$ cat src/rtl/mem_line_engine.sv
// Cache-line initiator: splits one line read/write into per-beat memory requests
// and reassembles tagged read responses (any order) into a full line.
module mem_line_engine #(
    parameter int MEM_ADDR_BITS = 28,
    parameter int MEM_DATA_BITS = 128,
    parameter int MEM_TAG_BITS  = 5,
    parameter int BEATS         = 4
) (
    input  logic                                      clk,
    input  logic                                      reset,
    input  logic                                      cmd_valid,
    output logic                                      cmd_ready,
    input  logic                                      cmd_rw,
    input  logic [MEM_ADDR_BITS-$clog2(BEATS)-1:0]    cmd_line_addr,
    input  logic [BEATS*MEM_DATA_BITS-1:0]            cmd_wdata,
    input  logic [BEATS*MEM_DATA_BITS/8-1:0]          cmd_wmask,
    output logic                                      done_valid,
    output logic [BEATS*MEM_DATA_BITS-1:0]            done_rdata,
    output logic                                      mem_req_valid,
    input  logic                                      mem_req_ready,
    output logic                                      mem_req_rw,
    output logic [MEM_ADDR_BITS-1:0]                  mem_req_addr,
    output logic [MEM_TAG_BITS-1:0]                   mem_req_tag,
    output logic                                      mem_req_data_valid,
    input  logic                                      mem_req_data_ready,
    output logic [MEM_DATA_BITS-1:0]                  mem_req_data_bits,
    output logic [MEM_DATA_BITS/8-1:0]                mem_req_data_mask,
    input  logic                                      mem_resp_valid,
    input  logic [MEM_TAG_BITS-1:0]                   mem_resp_tag,
    input  logic [MEM_DATA_BITS-1:0]                  mem_resp_data
);
    localparam int BW = $clog2(BEATS);
    localparam int LW = MEM_ADDR_BITS - BW;
    localparam int MW = MEM_DATA_BITS / 8;

    typedef enum logic [2:0] {IDLE, RD_REQ, RD_WAIT, WR_REQ, WR_DATA, DONE} state_t;
    state_t state;

    logic [LW-1:0]                       line_q;
    logic [BEATS-1:0][MEM_DATA_BITS-1:0] wdata_q, line_buf, line_next;
    logic [BEATS-1:0][MW-1:0]            wmask_q, srch_mask;
    logic [BW-1:0]                       issue_cnt, issue_nxt, wr_beat, srch_idx;
    logic [BW:0]                         srch_start;
    logic [BEATS-1:0]                    rcv, rcv_next;
    logic                                rsp_hit, req_fire, data_fire, last_issue, line_full;
    logic                                srch_found;
    logic                                unused_tag_hi;

    assign unused_tag_hi = ^mem_resp_tag[MEM_TAG_BITS-1:BW];

    assign rsp_hit    = mem_resp_valid && (state == RD_REQ || state == RD_WAIT);
    assign req_fire   = mem_req_valid && mem_req_ready;
    assign data_fire  = mem_req_data_valid && mem_req_data_ready;
    assign issue_nxt  = issue_cnt + 1'b1;
    assign last_issue = req_fire && (issue_cnt == BW'(BEATS-1));
    assign line_full  = &rcv_next;

    // Line image and bitmap including this cycle's response, so the final
    // response can complete the line on the same edge it is captured.
    always_comb begin
        line_next = line_buf;
        rcv_next  = rcv;
        if (rsp_hit) begin
            line_next[mem_resp_tag[BW-1:0]] = mem_resp_data;
            rcv_next[mem_resp_tag[BW-1:0]]  = 1'b1;
        end
    end

    // Lowest non-empty write beat at or after srch_start; in IDLE this looks
    // at the incoming mask so the first request is registered on acceptance.
    always_comb begin
        srch_mask  = (state == IDLE) ? cmd_wmask : wmask_q;
        srch_start = (state == IDLE) ? '0 : (BW+1)'(wr_beat) + (BW+1)'(1);
        srch_found = 1'b0;
        srch_idx   = '0;
        for (int b = BEATS-1; b >= 0; b--) begin
            if ((b >= int'(srch_start)) && (|srch_mask[b])) begin
                srch_found = 1'b1;
                srch_idx   = BW'(b);
            end
        end
    end

    always_ff @(posedge clk) begin
        if (!reset) begin
            state              <= IDLE;
            cmd_ready          <= 1'b1;
            done_valid         <= 1'b0;
            done_rdata         <= '0;
            mem_req_valid      <= 1'b0;
            mem_req_rw         <= 1'b0;
            mem_req_addr       <= '0;
            mem_req_tag        <= '0;
            mem_req_data_valid <= 1'b0;
            mem_req_data_bits  <= '0;
            mem_req_data_mask  <= '0;
            line_q             <= '0;
            wdata_q            <= '0;
            wmask_q            <= '0;
            line_buf           <= '0;
            rcv                <= '0;
            issue_cnt          <= '0;
            wr_beat            <= '0;
        end else begin
            done_valid <= 1'b0;
            if (rsp_hit) begin
                line_buf <= line_next;
                rcv      <= rcv_next;
            end
            case (state)
                IDLE: begin
                    if (cmd_valid && cmd_ready) begin
                        cmd_ready  <= 1'b0;
                        line_q     <= cmd_line_addr;
                        wdata_q    <= cmd_wdata;
                        wmask_q    <= cmd_wmask;
                        issue_cnt  <= '0;
                        rcv        <= '0;
                        mem_req_rw <= cmd_rw;
                        if (!cmd_rw) begin
                            state         <= RD_REQ;
                            mem_req_valid <= 1'b1;
                            mem_req_addr  <= {cmd_line_addr, {BW{1'b0}}};
                            mem_req_tag   <= '0;
                        end else begin
                            // An all-empty mask leaves valid low; WR_REQ then finishes.
                            state         <= WR_REQ;
                            mem_req_valid <= srch_found;
                            wr_beat       <= srch_idx;
                            mem_req_addr  <= {cmd_line_addr, srch_idx};
                            mem_req_tag   <= MEM_TAG_BITS'(srch_idx);
                        end
                    end
                end
                RD_REQ: begin
                    if (req_fire) begin
                        if (last_issue) begin
                            mem_req_valid <= 1'b0;
                            if (line_full) begin
                                state      <= DONE;
                                done_valid <= 1'b1;
                                done_rdata <= line_next;
                            end else begin
                                state <= RD_WAIT;
                            end
                        end else begin
                            issue_cnt    <= issue_nxt;
                            mem_req_addr <= {line_q, issue_nxt};
                            mem_req_tag  <= MEM_TAG_BITS'(issue_nxt);
                        end
                    end
                end
                RD_WAIT: begin
                    if (line_full) begin
                        state      <= DONE;
                        done_valid <= 1'b1;
                        done_rdata <= line_next;
                    end
                end
                WR_REQ: begin
                    if (!mem_req_valid) begin
                        state      <= DONE;
                        done_valid <= 1'b1;
                    end else if (req_fire) begin
                        state              <= WR_DATA;
                        mem_req_valid      <= 1'b0;
                        mem_req_data_valid <= 1'b1;
                        mem_req_data_bits  <= wdata_q[wr_beat];
                        mem_req_data_mask  <= wmask_q[wr_beat];
                    end
                end
                WR_DATA: begin
                    if (data_fire) begin
                        mem_req_data_valid <= 1'b0;
                        if (srch_found) begin
                            state         <= WR_REQ;
                            wr_beat       <= srch_idx;
                            mem_req_valid <= 1'b1;
                            mem_req_addr  <= {line_q, srch_idx};
                            mem_req_tag   <= MEM_TAG_BITS'(srch_idx);
                        end else begin
                            state      <= DONE;
                            done_valid <= 1'b1;
                        end
                    end
                end
                DONE: begin
                    state     <= IDLE;
                    cmd_ready <= 1'b1;
                end
                default: begin
                    state     <= IDLE;
                    cmd_ready <= 1'b1;
                end
            endcase
        end
    end
endmodule

$ cat config.mk
export PLATFORM = ihp-sg13g2
export DESIGN_NAME = mem_line_engine
export DESIGN_NICKNAME = d
export VERILOG_FILES = /design/src/rtl/mem_line_engine.sv
export SDC_FILE = /design/constraint.sdc
export NUM_CORES = 2
export LEC_CHECK = 0
export ABC_AREA = 1
export BUFFER_PORTS_ARGS = -buffer_cell sg13g2_buf_4
export CORE_ASPECT_RATIO = 0.75
export CORE_UTILIZATION = 45
export DETAILED_ROUTE_END_ITERATION = 10
export GPL_ROUTABILITY_DRIVEN = 1
export MAX_ROUTING_LAYER = Metal4
export PLACE_DENSITY = 0.67
export SKIP_LAST_GASP = 1
export SYNTH_ARGS = -nofsm -noshare
export SYNTH_HDL_FRONTEND = slang
export SYNTH_SLANG_ARGS = --single-unit
$ cat constraint.sdc
create_clock -name clk -period 3.05 [get_ports clk]
set_input_delay 0.7625 -clock clk [delete_from_list [all_inputs] [get_ports clk]]
set_output_delay 0.7625 -clock clk [all_outputs]
set_load 0.01 [all_outputs]
==> metrics.md <==
| Metric | Value |
|---|---|
| Setup Viol. Count Final | 0 |
| WHS Path Cells | 2 |
| Die X | 707 µm |
| CP arrival | 2.67 ns |
| Top cell types by occurrence after synthesis | o21ai_1, dfrbpq_1, a21oi_1 |
| Status | finished with violations |
| Synth cell types | 27 |
| Max IR drop VDD | 0.0100 V |
| F_max | 423 MHz |
| Core box area | 335000 µm² |
| Final Core Density | 60.3% |
| Initial antenna violation count | 0 |
| Worst-case reg-to-reg path depth | 17 |
| Sequential fraction of the synthesis area | 58.3% |
| Post-CTS sizing | 0 |
| Tot Pwr | 71.8 mW |
| FF-to-FF Start | state[2] |
| Clock Tree Root | buf_16 |
| Max Slew Vio Count | 0 |
| First-pass GRT wire length | 573000 µm |
| Leakage power | 9710 nW |
| Clock Pin Slew Worst Setup and Hold Paths | 0.03 ns |
| CP startpoint kind | register |
| Hold Violations, Final | 0 |
| Hold buffer count at cts | 0 |
| Clk Latency, worst-skew pair | 0.45 ns |
| Top_reg_cell synth | dfrbpq_1 |
| Layout Skew | 0.0147 ns |
| Cell mode on critical path | buf_1 |
| H-tree levels | 6 |
| Top-area cell type share of the netlist area | 58.3% |
| WL/cell | 30.2 µm |
| Layout area overhead | 32.6% |
| Area contributors post-synth | dfrbpq_1, o21ai_1, a21oi_1 |
| Max_cap viols | 0 |
| Metal3 WL | 182000 µm |
| Syn Area/Cell | 16.6 µm² |
| Simple-Gate Fraction of Synth Area | 10.7% |
| RSZ-0062 raised after global routing | no |
| Overflow left after global routing | 0 |
| Fill count | 17300 |
| Synthesized area | 152000 µm² |
| Total number of vias | 72500 |
| Tap cells | 0 |
| Wire length on Metal4 | 18800 µm |
| Worst Hold Launch | mem_req_data_bits[95] |
| Multiplexer area fraction after synthesis | 0% |
| Vias per Instance | 5.50 |
| Max-fanout violation count | 1 |
| Setup TNS | 0 ns |
| Drc violations | 0 |
| Hold/Removal Path Class | reg2reg |
| Synth warn | 1 |
| CP max-delay cell | nand2_2 |
| Slew headroom | 82.3% |
| Site row count | 132 |
| GP Congestion | 0.758 |
| Clock sink count | 1814 |
| Ant diodes | 0 |
| Most common cell in the netlist | o21ai_1 |
| XOR/XNOR Fraction of Synth Area | 0% |
| Crit-path cells | inv_4 -> nand3_1 -> buf_1 -> nand2_1 -> nand4_1 -> nand2b_1 -> nand2_2 -> nor2_2 -> nand2_2 -> buf_4 -> buf_2 -> buf_1 -> buf_1 -> buf_1 -> nor2_2 -> a21oi_1 -> nor2_1 |
| Final min period | 2.36 ns |
| DP HPWL | 329000 µm |
| Routed WL | 398000 µm |
| Seq cells post-synth | 1814 |
| Largest family of logic cells by synthesized area | compound AO/OA/AOI/OAI gates |
| Drt first pass iters | 5 |
| Port bufs | 1429 |
| Hold_ws | 0.287 ns |
| Crit end category | register |
| PwrDens | 355 nW/µm² |
| PnR worst setup slack | 0.687 ns |
| Data required, critical path | 3.36 ns |
| TritonCTS buffer count | 308 |
| Final worst path period share | 77.5% |
| Fraction of layout cells with a size suffix above 1 | 18.2% |
| Crit path max fanout | 8 |
| R2r setup slk | 0.69 ns |
| Crit path largest cell delay | 0.27 ns |
| Area after DPL | 187000 µm² |
| Vias in the first global route | 74500 |
| Ports | 1436 |
| CTS tree | built |
| Critical path type | reg2reg |
| Worst slack, placed | 0.362 ns |
| Hold endpoint | mem_req_data_bits[95] |
| Global-route usage over all layers | 17.8% |
| Failing checks | max-fanout violations |
| DRT Metal2 WL | 197000 µm |
| Final Cell Area | 202000 µm² |
| Compound-Gate Fraction of Synth Area | 21.1% |
| DP Cell Count | 12800 |
| Number of routed nets with antenna violations | 0 |
| Cells after Synth | 9196 |
| Layout Cells excl Fill | 13200 |
| Pin count of the biggest net entering global routing | 17 |
| Setup bufs post-CTS | 0 |
| Synth area leader | dfrbpq_1 |
| Starting DRC count in detailed routing | 5042 |
| Crit Reg-Reg Endpoint | done_rdata[208] |
| CTS Buffer Depth | 4 |
| Initial Util | 45.5% |
| Worst Tran Pin Value | 0.443 ns |
| Chip height | 539 µm |
| Uppermost layer routed | Metal4 |
| Die area | 381000 µm² |
| Fin nets | 13900 |
-- sequential cells by signal, indices dropped and copies added (netlist names) --
register / flops
done_rdata: 512
line_buf: 512
wdata_q: 512
mem_req_data_bits: 128
wmask_q: 64
mem_req_addr: 28
line_q: 26
mem_req_data_mask: 16
rcv: 4
state: 3
issue_cnt: 2
wr_beat: 2
cmd_ready: 1
done_valid: 1
mem_req_data_valid: 1
mem_req_rw: 1
mem_req_valid: 1
-- cell type report --
class / count / area, µm² / share of cell area (%)
Timing Repair Buffer: 2584 / 29700 / 14.7
Tie cell: 1817 / 13200 / 6.52
Clock inverter: 1 / 7.26 / 0.00359
Multi-Input combinational cell: 5441 / 48600 / 24.0
Sequential cell: 1814 / 88900 / 44.0
Inverter: 1187 / 6470 / 3.20
Clock buffer: 337 / 15300 / 7.56
-- layer usage --
layer	GRT usage, %	vias to the layer above
Metal3	21.6	1847
Metal2	30.2	33300
Metal1	-	37300
Metal5	-	-
Metal4	0.801	0
-- placed cells by master, fill, tap and decap left out, drive strengths merged --
cell / count
nor2b: 33
nand4: 1
a22oi: 3
and2: 256
a221oi: 1
o21ai: 1950
a21oi: 1444
tiehi: 1814
tielo: 3
nor2: 1044
dfrbpq: 1814
buf: 2921
a21o: 1
nand2: 684
nand2b: 4
nor3: 6
inv: 1188
nand3: 14
-- where the power goes --
part	total (mW)	switching [mW]	internal, mW
combinational	9.47	6.08	3.39
sequential	38.4	1.19	37.3
clock	23.9	7.77	16.1
-- logic make-up after synthesis --
logic type / after synthesis
AO/OA/AOI/OAI: 3399
AND/OR/NAND/NOR: 2042
flip-flops: 1814
buffers and inverters: 1939
other: 2
-- critical path: cells and delay by family (launching register included) --
family	cells	cell delay [ns]
AOI/OAI and AO/OA	1	0.04
buffers and inverters	7	0.89
DFF	1	0.23
and+or+nand+nor	9	1.07
-- worst max-delay path by stage --
stage / end / startpoint / slack [ns]
floorplan: done_rdata[421] / mem_resp_tag[0] / 1.12
finish: done_rdata[208] / state[2] / 0.69
CTS: done_rdata[211] / state[2] / 0.57
detailed placement: done_rdata[211] / mem_resp_valid / 0.36
global placement: done_rdata[497] / mem_resp_valid / 0.38
global route: done_rdata[211] / state[2] / 0.34
No activity file was read; power rests on OpenSTA's default activity.
